File: src/rtl/seq_ctl_pkg.sv
// Shared constants for the microprogram sequencer next-address controller.
`default_nettype none

package seq_ctl_pkg;

    localparam logic [3:0] OP_JZ   = 4'd0;
    localparam logic [3:0] OP_CJS  = 4'd1;
    localparam logic [3:0] OP_JMAP = 4'd2;
    localparam logic [3:0] OP_CJP  = 4'd3;
    localparam logic [3:0] OP_PUSH = 4'd4;
    localparam logic [3:0] OP_CRTN = 4'd5;
    localparam logic [3:0] OP_RPCT = 4'd6;
    localparam logic [3:0] OP_LOOP = 4'd7;
    localparam logic [3:0] OP_LDCT = 4'd8;

    localparam logic [1:0] SEL_PC  = 2'b00;
    localparam logic [1:0] SEL_AR  = 2'b01;
    localparam logic [1:0] SEL_STK = 2'b10;
    localparam logic [1:0] SEL_D   = 2'b11;

    localparam int unsigned DEPTH_W   = 3;
    localparam int unsigned STK_DEPTH = 4;

endpackage

`default_nettype wire

File: src/rtl/seq_ctl_depth.sv
// Shadow stack-depth tracker with sticky overflow/underflow flags.
`default_nettype none

module seq_ctl_depth
    import seq_ctl_pkg::*;
(
    input  logic               clk_i,
    input  logic               rst_ni,
    input  logic               push_i,
    input  logic               pop_i,
    input  logic               clear_i,
    input  logic               err_clr_i,
    output logic [DEPTH_W-1:0] depth_o,
    output logic               ovf_o,
    output logic               unf_o
);

    localparam logic [DEPTH_W-1:0] DEPTH_MAX = DEPTH_W'(STK_DEPTH);
    localparam logic [DEPTH_W-1:0] DEPTH_ONE = DEPTH_W'(1);

    logic [DEPTH_W-1:0] depth_q, depth_d;
    logic               ovf_q, ovf_d;
    logic               unf_q, unf_d;

    // A fresh error in the same cycle as err_clr wins over the clear.
    always_comb begin
        depth_d = depth_q;
        ovf_d   = ovf_q & ~err_clr_i;
        unf_d   = unf_q & ~err_clr_i;
        if (clear_i) begin
            depth_d = '0;
        end else if (push_i) begin
            if (depth_q == DEPTH_MAX) ovf_d = 1'b1;
            else                      depth_d = depth_q + DEPTH_ONE;
        end else if (pop_i) begin
            if (depth_q == '0) unf_d = 1'b1;
            else               depth_d = depth_q - DEPTH_ONE;
        end
    end

    always_ff @(posedge clk_i or negedge rst_ni) begin
        if (!rst_ni) begin
            depth_q <= '0;
            ovf_q   <= 1'b0;
            unf_q   <= 1'b0;
        end else begin
            depth_q <= depth_d;
            ovf_q   <= ovf_d;
            unf_q   <= unf_d;
        end
    end

    assign depth_o = depth_q;
    assign ovf_o   = ovf_q;
    assign unf_o   = unf_q;

endmodule

`default_nettype wire

File: src/rtl/seq_control.sv
// Next-address controller: decodes opcode/condition into sequencer slice
// controls and owns the loop counter and shadow stack depth.
`default_nettype none

module seq_control
    import seq_ctl_pkg::*;
#(
    parameter int CW = 12
) (
    input  logic               clk_i,
    input  logic               rst_ni,
    input  logic [3:0]         op_i,
    input  logic               cond_i,
    input  logic               cond_en_i,
    input  logic               hold_i,
    input  logic [CW-1:0]      cnt_din_i,
    input  logic               err_clr_i,
    output logic [1:0]         sel_o,
    output logic               fe_n_o,
    output logic               pup_o,
    output logic               zero_n_o,
    output logic               cin_o,
    output logic               pl_oe_o,
    output logic               map_oe_o,
    output logic               cnt_zero_o,
    output logic [DEPTH_W-1:0] depth_o,
    output logic               ovf_o,
    output logic               unf_o
);

    localparam logic [CW-1:0] CNT_ONE = CW'(1);

    logic [CW-1:0] cnt_q, cnt_d;
    logic          pass;
    logic          cnt_nz;
    logic          clear;
    logic          err_clr;
    logic          push;
    logic          pop;

    assign pass   = cond_i | ~cond_en_i;
    assign cnt_nz = (cnt_q != '0);

    always_comb begin
        sel_o    = SEL_PC;
        fe_n_o   = 1'b1;
        pup_o    = 1'b0;
        zero_n_o = 1'b1;
        cin_o    = 1'b1;
        pl_oe_o  = 1'b1;
        map_oe_o = 1'b0;
        cnt_d    = cnt_q;
        clear    = 1'b0;
        err_clr  = err_clr_i;

        unique case (op_i)
            OP_JZ: begin
                zero_n_o = 1'b0;
                clear    = 1'b1;
            end
            OP_CJS: if (pass) begin
                sel_o  = SEL_D;
                fe_n_o = 1'b0;
                pup_o  = 1'b1;
            end
            OP_JMAP: begin
                sel_o    = SEL_D;
                map_oe_o = 1'b1;
                pl_oe_o  = 1'b0;
            end
            OP_CJP: if (pass) sel_o = SEL_D;
            OP_PUSH: begin
                fe_n_o = 1'b0;
                pup_o  = 1'b1;
                if (pass) cnt_d = cnt_din_i;
            end
            OP_CRTN: if (pass) begin
                sel_o  = SEL_STK;
                fe_n_o = 1'b0;
            end
            OP_RPCT: if (cnt_nz) begin
                sel_o = SEL_D;
                cnt_d = cnt_q - CNT_ONE;
            end
            OP_LOOP: begin
                if (pass) fe_n_o = 1'b0;
                else      sel_o  = SEL_STK;
            end
            OP_LDCT: cnt_d = cnt_din_i;
            default: ;
        endcase

        // Stall freezes all state and re-presents the current address.
        if (hold_i) begin
            sel_o    = SEL_PC;
            cin_o    = 1'b0;
            fe_n_o   = 1'b1;
            pup_o    = 1'b0;
            zero_n_o = 1'b1;
            cnt_d    = cnt_q;
            clear    = 1'b0;
            err_clr  = 1'b0;
        end

        // While in reset the sequencer is steered to load address 0.
        if (!rst_ni) begin
            sel_o    = SEL_PC;
            fe_n_o   = 1'b1;
            pup_o    = 1'b0;
            zero_n_o = 1'b0;
            cin_o    = 1'b0;
            pl_oe_o  = 1'b0;
            map_oe_o = 1'b0;
        end
    end

    assign push = ~fe_n_o &  pup_o;
    assign pop  = ~fe_n_o & ~pup_o;

    always_ff @(posedge clk_i or negedge rst_ni) begin
        if (!rst_ni) cnt_q <= '0;
        else         cnt_q <= cnt_d;
    end

    assign cnt_zero_o = ~cnt_nz;

    seq_ctl_depth u_depth (
        .clk_i     (clk_i),
        .rst_ni    (rst_ni),
        .push_i    (push),
        .pop_i     (pop),
        .clear_i   (clear),
        .err_clr_i (err_clr),
        .depth_o   (depth_o),
        .ovf_o     (ovf_o),
        .unf_o     (unf_o)
    );

endmodule

`default_nettype wire

File: config.mk
export PLATFORM = asap7
export DESIGN_NAME = seq_control
export DESIGN_NICKNAME = d
export VERILOG_FILES = /design/src/rtl/seq_ctl_pkg.sv /design/src/rtl/seq_ctl_depth.sv /design/src/rtl/seq_control.sv
export SDC_FILE = /design/constraint.sdc
export NUM_CORES = 1
export LEC_CHECK = 0
export BUFFER_PORTS_ARGS = -buffer_cell BUFx2_ASAP7_75t_R
export CAP_MARGIN = 20
export CORE_ASPECT_RATIO = 0.7
export CORE_MARGIN = 1
export CORE_UTILIZATION = 45
export CORNER = BC
export DETAILED_ROUTE_END_ITERATION = 16
export PLACE_DENSITY = 0.69
export SKIP_LAST_GASP = 1
export SLEW_MARGIN = 10
export SYNTH_ARGS = -nofsm -noshare
export SYNTH_HDL_FRONTEND = slang
export SYNTH_SLANG_ARGS = --single-unit
File: constraint.sdc
# times in ps, capacitances in fF
create_clock -name clk_i -period 720 [get_ports clk_i]
set_clock_uncertainty 5 [all_clocks]
set_input_delay 216 -clock clk_i [delete_from_list [all_inputs] [get_ports clk_i]]
set_output_delay 216 -clock clk_i [all_outputs]
set_load 3 [all_outputs]
### After elaboration in Yosys (flattened, before gate mapping)

Cells that the tools add are included.

* multiplexer cells: 42
* bitwise logic cells: 11
* equal/unequal tests: 13
* reductions and logical operators: 9
* $add $sub $neg: 3

Operator list (number)
* 12-bit case mux with 3 select lines: 1
* 1-bit two-way mux: 25
* 12-bit two-way mux: 2
* 4-bit by 3-bit == test with 1-bit output (second input constant): 4
* 3-bit two-way mux: 5
* 2-bit two-way mux: 6
* 12-bit nonzero test: 1
* 12-bit by 1-bit subtractor with 12-bit output (second input constant): 1
* 2-bit case mux with 5 select lines: 1
* 4-bit by 2-bit == test with 1-bit output (second input constant): 2
* 3-bit != test (second input constant): 2
* 1-bit inverter: 6
* 3-bit nonzero test: 2
* 1-bit AND: 4
* 4-bit by 1-bit == test with 1-bit output (second input constant): 1
* 4-bit == test (second input constant): 1
* 4-bit logical NOT: 1
* 2-bit != test (second input constant): 2
* 1-bit case mux with 2 select lines: 2
* 4-bit AND reduction: 1
* 3-bit by 1-bit adder with 3-bit output (second input constant): 1
* 3-bit == test (second input constant): 1
* 3-bit logical NOT: 1
* 3-bit AND reduction: 1
* 4 further kinds: 4

* bits in registers: 17
* output and inout bits: 14

### Logic depth before layout (Yosys ltp)

Gate-level depths: netlist (run 1).

* depth after elaboration: 11
* depth in mapped cells: 10
* gate-level depth less buffers: 9

### Cells and area by module

Synthesis (run 1) repeated with hierarchy kept, for this count alone.

* cell total of the unflattened synthesis: 172
* area, all modules: 21.301 um^2

By module, submodules not included
* seq_control: seq. area each 4.549 um^2, area an instance 16.825 um^2, instances 1, cells each 141
* seq_ctl_depth: seq. area each 1.895 um^2, area an instance 4.476 um^2, instances 1, cells each 31

### Worst setup path after synthesis (run 1)

No wires, ideal clock.

* path type: in2out
* start point: input port op_i[1]
* end point: output port sel_o[1]
* arrival: 351.5 ps
* stages on the path: 8
* path buffers: 3
* path slack: 147.5 ps
* path through: BUFx6f > INVx4 > OR4x1 > BUFx6f > BUFx12f > OAI22x1 > AND4x2 > AO21x2

* cells in the longest elaborated chain, start to end: 5

Ends and longest elaborated chain
* start: declaration: line seq_control.sv:12 `input logic [3:0] op_i,`
* 4-bit by 2-bit == test with 1-bit output or 4-bit by 1-bit == test with 1-bit output (tied branches): line seq_control.sv:56 `unique case (op_i)`
* 2-bit OR reduction (no line)
* 2-bit case mux with 5 select lines *: line seq_control.sv:56
* 2-bit two-way mux *: line seq_control.sv:94 `if (hold_i) begin`
* 2-bit two-way mux *: line seq_control.sv:106 `if (!rst_ni) begin`
* end: declaration: line seq_control.sv:18 `output logic [1:0] sel_o,`

Mark *: on every way between the ends. The rest lies on a longest branch, timed or not.

### Worst setup path in the final report (run 1)

* start point: input port rst_ni
* end point: output port fe_n_o

* cells in the longest elaborated chain, start to end: 1

Ends and longest elaborated chain
* start: declaration: line seq_control.sv:11 `input logic rst_ni,`
* 1-bit two-way mux: line seq_control.sv:106
* end: declaration: line seq_control.sv:19 `output logic fe_n_o,`

No other way between the ends.

==> results of run 1 <==
[cells in the mapped netlist (3+ instances only)]
cell type,number
DFFASRHQNx1_ASAP7_75t_R,17
INVx1_ASAP7_75t_R,27
OA21x2_ASAP7_75t_R,3
AND2x2_ASAP7_75t_R,11
NOR2x1_ASAP7_75t_R,11
AND4x2_ASAP7_75t_R,3
AOI22x1_ASAP7_75t_R,3
OR4x1_ASAP7_75t_R,12
AOI21x1_ASAP7_75t_R,6
AO22x1_ASAP7_75t_R,3
BUFx6f_ASAP7_75t_R,5
OR3x1_ASAP7_75t_R,3
AO21x1_ASAP7_75t_R,8
BUFx2_ASAP7_75t_R,3
AO32x1_ASAP7_75t_R,14
AND4x1_ASAP7_75t_R,5
AND3x1_ASAP7_75t_R,15
NAND2x1_ASAP7_75t_R,5
[layout by cell type (no fill, tap or decap), types with 2 or more instances in the layout]
cell                      n
AOI22x1_ASAP7_75t_R       3
AO221x1_ASAP7_75t_R       2
AND3x1_ASAP7_75t_R       15
AND4x1_ASAP7_75t_R        5
DFFASRHQNx1_ASAP7_75t_R  17
BUFx2_ASAP7_75t_R        38
AND4x2_ASAP7_75t_R        3
NOR2x1_ASAP7_75t_R       11
OR2x2_ASAP7_75t_R         2
TIEHIx1_ASAP7_75t_R      17
OR3x1_ASAP7_75t_R         3
INVx1_ASAP7_75t_R        27
AOI21x1_ASAP7_75t_R       6
AOI221x1_ASAP7_75t_R      2
AO21x1_ASAP7_75t_R        8
OA21x2_ASAP7_75t_R        3
AND2x2_ASAP7_75t_R       11
OR4x1_ASAP7_75t_R        12
AO22x1_ASAP7_75t_R        3
AO32x1_ASAP7_75t_R       14
NAND2x1_ASAP7_75t_R       5
[layer usage]
layer / vias to the layer above / global-route usage, % / wire length, µm
M1: 721 / - / -
M2: 977 / 19.1 / 195
M3: 150 / 11.7 / 191
M4: 24 / 2.99 / 62
M5: 0 / 1.86 / 18
M6: 0 / 0 / 0
M7: - / 0 / 0
[worst min path at each step]
stage,startpoint,endpoint,slack [ps],cells past startpoint
3_3_place_gp,cnt_q[10]$_DFFE_PN0P_,cnt_q[10]$_DFFE_PN0P_,39,1
3_5_place_dp,cnt_q[10]$_DFFE_PN0P_,cnt_q[10]$_DFFE_PN0P_,39,1
4_1_cts,cnt_q[10]$_DFFE_PN0P_,cnt_q[10]$_DFFE_PN0P_,39,1
6_report,cnt_q[10]$_DFFE_PN0P_,cnt_q[10]$_DFFE_PN0P_,40,1
5_1_grt,cnt_q[10]$_DFFE_PN0P_,cnt_q[10]$_DFFE_PN0P_,40,1
2_1_floorplan,cnt_q[10]$_DFFE_PN0P_,cnt_q[10]$_DFFE_PN0P_,37,1
[registers in the layout, summed over array words and instances, names as in the netlist]
register / count
cnt_q: 12
u_depth.depth_o: 3
u_depth.unf_o: 1
u_depth.ovf_o: 1
[metrics by stage]
step                utilization [%]  hold slack (ps)  power (µW)  setup slack [ps]
floorplan                         -             36.6         103               148
CTS                            54.7             38.9         141               132
detailed placement             53.7             38.6         115               132
finish                         54.7             39.5         141               130
global route                   54.7             40.2         146               121
global placement               53.7             38.9         114               134
[power by group]
group / leakage [µW] / total (µW) / internal [µW] / switching, µW
registers: 0.00192 / 52.9 / 42.0 / 11.0
logic: 0.0104 / 61.1 / 27.6 / 33.5
clock network: 0.000359 / 26.8 / 15.0 / 11.8
[cell families after synthesis]
group	share of synthesized area [%]
AOI/OAI and AO/OA	26.4
xor gates and xnor gates	0.724
and+or+nand+nor	30.4
adders and majority gates	0.921
buffers and inverters	12.2
other	0.197
DFF	29.1
[area by class of cell]
type / instances / area, µm²
fill: 272 / 21.4
tap: 42 / 1.22
sequential: 17 / 6.44
multi-input combinational: 120 / 13.0
tie: 17 / 0.744
inverter: 29 / 1.33
timing repair buffer: 36 / 2.64
clock buffer: 4 / 0.452
==> impl_metrics.ini, run 1 <==
[layout]
n_antenna_cell = 0
number_of_nets_at_the_end_of_the_flow = 247
final_cell_count_no_fill = 265
syn_to_final_growth_pct = 16.4
post-route-cell-area_um2 = 25.8
layout-drive-gt1-share_pct = 29.6

[yosys]
synth.top_cells.by_area = DFFASRHQNx1_ASAP7_75t_R, AO32x1_ASAP7_75t_R, AND3x1_ASAP7_75t_R
synth.largest_area_cell = DFFASRHQNx1_ASAP7_75t_R
yosys.area.top_type_share_pct = 29.1
post_synthesis_instance_total = 178
synthDistinctLibCells = 38
mappedNetlistArea_um2 = 22.2
synth-warning-count = 1
postSynthRegisterBits = 17
yosysSeqAreaShare_pct = 29.1
async_flop_share_pct = 100
syn_area_per_cell_um2 = 0.125
synth-main-ff-cell = DFFASRHQNx1_ASAP7_75t_R

[setup_path]
critPathCaptureType = output port
rr_worst_depth = 5
critical_path_depth = 6
r2r_slack_ps = 512
arrival_ps = 369
timing.critical_path.slowest_cell_delay_ps = 41
cp_slowest_cell = OR4x1_ASAP7_75t_R
cp_num_buf_inv = 3
worstPathCellList = BUFx2 -> INVx1 -> OR4x1 -> AOI21x1 -> AOI21x1 -> BUFx2
crit_required_ps = 499
reg2reg_to = cnt_q[10]$_DFFE_PN0P_
timing.critical_path.to = fe_n_o
worst_r2r_startpoint = cnt_q[0]$_DFFE_PN0P_
crit_path_max_fanout = 22
timing_worst_setup_path_type = primary input to output port
crit_path_start_kind = primary input
critPathTopFamily = buffers and inverters
setup.worst_path.start = rst_ni

[sta]
setup_viol_count_final = 0
unrepaired_setup_endpoints_after_global_routing = false
worstMarginPinSlew_ps = 68.4
final.setup.tns_ps = 0
fin_crit_share_pct = 81.9
maxClockFrequency_ghz = 1.69
period_needed_ps = 590
finalHoldViolations = 0
max-slew-margin-rel_pct = 78.6
number_of_slew_limit_violations_in_the_final_report = 0

[clock_network]
clock_tree.buffer_depth = 2
cts_tree = done
postCtsHoldBufs = 0
cts_repair_resize_count = 0
cts_num_sinks = 17
clkSlewWorstSetupHoldPaths_ps = 23
htree_num_levels = 1
clk-insertion-delay-late_ps = 34
postCtsSetupBuffers = 0
tritoncts.num_buffers = 3
clk_root_buffer_cell = BUFx2_ASAP7_75t_R

[pwr]
powerDensity_nw_per_um2 = 5460
total_leakage_power_uw = 0.0126
power.ir.vdd_worst_mv = 1.51

[grt]
global_route_overflow = 0
grt.total_usage_pct = 7.25
largest_net_degree_at_the_start_of_global_routing = 24
grt_pass1_wl_um = 760
first_global_vias = 1667

[die]
pin_count = 36
floorplan.die.height_um = 7.87
initial_utilization_pct = 47.0
die_area_um2 = 81.8
die_x_um = 10.4
core-area_um2 = 47.2
placementRows = 21

[route]
detail_route.iter0.violations = 47
drt_pass1_iterations = 4
wirelength_um = 467
wl_per_cell_um = 1.76
drtAntennaViolNets = 0
drcViolationCount = 0
vias = 1872
viasPerCell = 7.06

[placement]
dpl_wire_length_um = 351
place.port_buffers = 35
numPlacedInstances = 261
dpl_cell_area_um2 = 25.3
gp_congestion = 0.562

[min_path]
holdCritPathClass = flop to flop

[outcome]
outcome = complete, no violations

[run]
cap_viol_max_count = 0
(Power assumes the default switching activity.)
==> run 2: changes to the inputs <==
--- a/config.mk
+++ b/config.mk
@@ -12,7 +12,7 @@
 export CORE_UTILIZATION = 45
 export CORNER = BC
 export DETAILED_ROUTE_END_ITERATION = 16
-export PLACE_DENSITY = 0.69
+export PLACE_DENSITY = 0.71
 export SKIP_LAST_GASP = 1
 export SLEW_MARGIN = 10
 export SYNTH_ARGS = -nofsm -noshare
==> constraint.sdc (replaced) <==
# times in ps, capacitances in fF
create_clock -name clk_i -period 500 [get_ports clk_i]
set_clock_uncertainty 5 [all_clocks]
set_input_delay 150 -clock clk_i [delete_from_list [all_inputs] [get_ports clk_i]]
set_output_delay 150 -clock clk_i [all_outputs]
set_load 3 [all_outputs]
==> impl_metrics.ini, run 2 (synthesis gave the netlist of run 1 again) <==
[route]
wl_per_cell_um = 1.83
detail_route.iter0.violations = 76
drt_pass1_iterations = 2
drcViolationCount = 0
viasPerCell = 7.27
wirelength_um = 486
drtAntennaViolNets = 0
vias = 1934

[setup_path]
crit_path_start_kind = primary input
crit_path_max_fanout = 8
arrival_ps = 276
rr_worst_depth = 5
timing_worst_setup_path_type = primary input to output port
crit_required_ps = 345
critPathCaptureType = output port

[clock_network]
cts_repair_resize_count = 0
clkSlewWorstSetupHoldPaths_ps = 24
cts_num_sinks = 17
clock_tree.buffer_depth = 2
postCtsHoldBufs = 0
htree_num_levels = 1
tritoncts.num_buffers = 3
clk-insertion-delay-late_ps = 34
postCtsSetupBuffers = 0
cts_tree = done
clk_root_buffer_cell = BUFx2_ASAP7_75t_R

[sta]
max-slew-margin-rel_pct = 79.6
setup_viol_count_final = 0
timing.hold.ws_ps = 39.9
number_of_slew_limit_violations_in_the_final_report = 0
maxClockFrequency_ghz = 2.32
fin_crit_share_pct = 86.3
period_needed_ps = 431
finalHoldViolations = 0
final.setup.tns_ps = 0
unrepaired_setup_endpoints_after_global_routing = false
worstMarginPinSlew_ps = 65.4

[die]
placementRows = 21
die_x_um = 10.4
floorplan.die.height_um = 7.87
die_area_um2 = 81.8
pin_count = 36
core-area_um2 = 47.2
initial_utilization_pct = 47.0

[grt]
largest_net_degree_at_the_start_of_global_routing = 24
global_route_overflow = 0
grt_pass1_wl_um = 787
grt.total_usage_pct = 7.37
first_global_vias = 1713

[layout]
layout-drive-gt1-share_pct = 29.9
layout.cells.most_common = BUFx2_ASAP7_75t_R
syn_to_final_growth_pct = 16.8
number_of_nets_at_the_end_of_the_flow = 248
number_of_flip_flops_in_the_largest_register = 12
utilization_pct = 54.9
largest_register = cnt_q
n_antenna_cell = 0
layout.cells.most_common_list = BUFx2_ASAP7_75t_R, INVx1_ASAP7_75t_R, DFFASRHQNx1_ASAP7_75t_R, TIEHIx1_ASAP7_75t_R, AND3x1_ASAP7_75t_R

[placement]
place.port_buffers = 35
gp_congestion = 0.537
dpl_wire_length_um = 367

[run]
cap_viol_max_count = 0

[pwr]
power.ir.vdd_worst_mv = 2.52
total_leakage_power_uw = 0.0127
powerDensity_nw_per_um2 = 7870

[min_path]
worstHoldPathCells = 1
holdCritPathClass = flop to flop

[outcome]
outcome = complete, no violations
[run 2: where the power goes]
group          internal, µW  total (µW)  switching, µW  leakage [µW]
logic                  40.0        88.8           48.8        0.0104
registers              60.4        76.3           15.9       0.00192
clock network          21.6        38.6           17.0      0.000359
total                   122         204           81.7        0.0127
[run 2: area by class of cell]
cell class / instances / area, µm²
Clock buffer: 4 / 0.452
Sequential cell: 17 / 6.44
Timing Repair Buffer: 37 / 2.73
Inverter: 29 / 1.33
Tie cell: 17 / 0.744
Multi-Input combinational cell: 120 / 13.0
Tap cell: 42 / 1.22
Fill cell: 287 / 21.3
[run 2: layer usage]
metal	track usage (%)	vias up	wire, µm
M3	12.6	157	208
M5	1.97	0	19
M6	0	0	0
M2	18.9	1031	199
M1	-	723	-
M4	2.65	23	59
M7	0	-	0
[run 2: path summary, 6_finish.rpt]
path                                        from                     to  slack, ps
setup / recovery                         op_i[1]               sel_o[1]         69
min in group asynchronous                 rst_ni  cnt_q[11]$_DFFE_PN0P_        122
max in group asynchronous                 rst_ni   cnt_q[4]$_DFFE_PN0P_        351
hold reg to reg            cnt_q[10]$_DFFE_PN0P_  cnt_q[10]$_DFFE_PN0P_         40
hold / removal             cnt_q[10]$_DFFE_PN0P_  cnt_q[10]$_DFFE_PN0P_         40
setup reg to reg            cnt_q[0]$_DFFE_PN0P_  cnt_q[10]$_DFFE_PN0P_        289
[run 2: per-stage QoR]
stage	instances	worst slack (ps)	area (µm²)	power, µW
final	266	68.5	25.9	204
after global routing	266	65.1	25.9	210
after CTS	266	69.4	25.9	204
after detailed placement	262	69.4	25.4	166
after global placement	262	70.0	25.4	165
after floorplan	194	59.5	22.9	148
[run 2: critical path, cell delays in order]
cell                 delay [ps]
BUFx2_ASAP7_75t_R            20
INVx4_ASAP7_75t_R             7
OR4x1_ASAP7_75t_R            31
OAI22x1_ASAP7_75t_R          11
AND4x2_ASAP7_75t_R           27
AO21x2_ASAP7_75t_R           13
BUFx2_ASAP7_75t_R            16
==> run 3: changes to the inputs <==
--- a/config.mk
+++ b/config.mk
@@ -12,9 +12,11 @@
 export CORE_UTILIZATION = 45
 export CORNER = BC
 export DETAILED_ROUTE_END_ITERATION = 16
-export PLACE_DENSITY = 0.71
+export PLACE_DENSITY = 0.72
 export SKIP_LAST_GASP = 1
 export SLEW_MARGIN = 10
 export SYNTH_ARGS = -nofsm -noshare
 export SYNTH_HDL_FRONTEND = slang
+export SYNTH_HIERARCHICAL = 1
+export SYNTH_MINIMUM_KEEP_SIZE = 0
 export SYNTH_SLANG_ARGS = --single-unit
==> impl_metrics.ini, run 3 <==
[clock_network]
cts_tree = done
tritoncts.num_buffers = 3
cts_num_sinks = 17
clock_tree.buffer_depth = 2
clkSlewWorstSetupHoldPaths_ps = 24
htree_num_levels = 1
postCtsHoldBufs = 0
postCtsSetupBuffers = 0
cts_repair_resize_count = 0
clk-insertion-delay-late_ps = 34
clk_root_buffer_cell = BUFx2_ASAP7_75t_R

[setup_path]
arrival_ps = 273
crit_path_start_kind = primary input
critPathCaptureType = output port
crit_path_max_fanout = 6
crit_required_ps = 345
timing_worst_setup_path_type = primary input to output port

[layout]
post-route-cell-area_um2 = 25.5
layout.cells.most_common = BUFx2_ASAP7_75t_R
largest_register = cnt_q
layout.cells.most_common_list = BUFx2_ASAP7_75t_R, INVx1_ASAP7_75t_R, DFFASRHQNx1_ASAP7_75t_R, TIEHIx1_ASAP7_75t_R, OR3x1_ASAP7_75t_R
n_antenna_cell = 0
n_fill_cell = 294
final_cell_count_no_fill = 261
number_of_flip_flops_in_the_largest_register = 12
syn_to_final_growth_pct = 19.6
number_of_nets_at_the_end_of_the_flow = 243
layout-drive-gt1-share_pct = 32.0

[yosys]
synth.top_cells.by_area = DFFASRHQNx1_ASAP7_75t_R, INVx1_ASAP7_75t_R, OR3x1_ASAP7_75t_R
yosysSeqAreaShare_pct = 30.3
synth_commonest_cells = INVx1_ASAP7_75t_R, DFFASRHQNx1_ASAP7_75t_R, OR3x1_ASAP7_75t_R
async_flop_share_pct = 100
synthDistinctLibCells = 35
yosys.area.top_type_share_pct = 30.3
synth.largest_area_cell = DFFASRHQNx1_ASAP7_75t_R
mappedNetlistArea_um2 = 21.3
synthMostInstantiatedCell = INVx1_ASAP7_75t_R
synth-warning-count = 33
postSynthRegisterBits = 17
post_synthesis_instance_total = 172
synth-main-ff-cell = DFFASRHQNx1_ASAP7_75t_R
syn_area_per_cell_um2 = 0.124

[placement]
numPlacedInstances = 257
place.port_buffers = 35
post_placement_setup_slack_ps = 72.1
gp_congestion = 0.542
dpl_cell_area_um2 = 25.0
dpl_wire_length_um = 321

[sta]
max-slew-margin-rel_pct = 69.9
period_needed_ps = 428
pnr_worst_setup_slack_ps = 71.6
number_of_slew_limit_violations_in_the_final_report = 0
setup_viol_count_final = 0
maxClockFrequency_ghz = 2.33
fin_crit_share_pct = 85.7
unrepaired_setup_endpoints_after_global_routing = false
worstMarginPinSlew_ps = 96.2
final.setup.tns_ps = 0
finalHoldViolations = 0

[route]
viasPerCell = 6.40
drcViolationCount = 0
wl_per_cell_um = 1.59
detail_route.iter0.violations = 51
drt_pass1_iterations = 2
drtAntennaViolNets = 0
wirelength_um = 415
vias = 1671

[grt]
largest_net_degree_at_the_start_of_global_routing = 21
global_route_overflow = 0
first_global_vias = 1575
grt.total_usage_pct = 6.71
grt_pass1_wl_um = 676

[die]
initial_utilization_pct = 46.1
core-area_um2 = 46.2
die_area_um2 = 79.3
floorplan.die.height_um = 7.76
pin_count = 36
die_x_um = 10.2
placementRows = 21

[pwr]
power.ir.vdd_worst_mv = 2.27
total_leakage_power_uw = 0.0130
powerDensity_nw_per_um2 = 8310
fin_total_pwr_uw = 212

[min_path]
holdCritPathClass = flop to flop

[outcome]
outcome = complete, no violations

[run]
cap_viol_max_count = 0
==> run 3: cell count changes in the layout (fill, tap and decap cells not counted), sizes merged, moves of 3 or more <==
cell and delta:
AND2 -3, AND3 -9, AO32 -14, NAND2 +4
OAI21 +7, OR3 +10, OR4 -8, XNOR2 +3
==> run 3: routing by layer <==
layer / wire (µm) / GRT usage, % / vias up
M7: 0 / 0 / -
M3: 181 / 12.4 / 108
M6: 0 / 0 / 0
M4: 38 / 2.52 / 28
M1: - / - / 661
M5: 23 / 2.28 / 0
M2: 171 / 15.8 / 874
==> run 3: report_power, final <==
| part | internal (µW) | switching (µW) | leakage [µW] |
|---|---|---|---|
| clock network | 21.6 | 17.1 | 0.000359 |
| logic | 40.9 | 45.4 | 0.0107 |
| registers | 65.7 | 21.2 | 0.00196 |
| total | 128 | 83.7 | 0.0130 |
==> run 3: path summary, 6_finish.rpt <==
check | start | to | depth (start not counted) | slack, ps
max in group asynchronous | rst_ni | cnt_q[11]$_DFFE_PN0P_ | 2 | 351
min in group asynchronous | rst_ni | cnt_q[2]$_DFFE_PN0P_ | 2 | 127
worst max-delay path | op_i[1] | sel_o[1] | 7 | 72
worst min-delay path | u_depth/ovf_o$_DFF_PN0_ | u_depth/ovf_o$_DFF_PN0_ | 1 | 33
worst max register to register | cnt_q[0]$_DFFE_PN0P_ | cnt_q[4]$_DFFE_PN0P_ | 5 | 265
worst min register to register | u_depth/ovf_o$_DFF_PN0_ | u_depth/ovf_o$_DFF_PN0_ | 1 | 33
==> run 3: logic make-up after synthesis <==
group / Yosys count / synth area share [%]
and+or+nand+nor: 62 / 28.2
adders and majority gates: 1 / 0.958
AOI/OAI and AO/OA: 47 / 26.1
xor gates and xnor gates: 5 / 3.90
DFF: 17 / 30.3
other: 2 / 0.411
buffers and inverters: 38 / 10.1
==> run 3: metrics by stage <==
step / hold slack [ps] / util [%]
final: 33.5 / 55.1
after detailed placement: 33.3 / 54.1
after CTS: 33.8 / 55.1
after global placement: 33.5 / 54.1
after global routing: 34.9 / 55.1
after floorplan: 31.9 / -
==> run 3: cell type report <==
cell class                 count  area [µm²]  share of cell area [%]
sequential                    17        6.44                    25.3
inverter                      29        1.28                    5.03
clock buffer                   4       0.452                    1.77
timing repair buffer          37        2.73                    10.7
tie                           17       0.744                    2.92
tap                           42        1.22                    4.81
multi-input combinational    115        12.6                    49.5
==> run 3: worst max-delay path, cell delays in order <==
cell and delay, ps:
BUFx2_ASAP7_75t_R 17, INVx1_ASAP7_75t_R 11, OR4x1_ASAP7_75t_R 29, OR2x4_ASAP7_75t_R 25, AOI21x1_ASAP7_75t_R 10, AO21x1_ASAP7_75t_R 13, BUFx2_ASAP7_75t_R 16
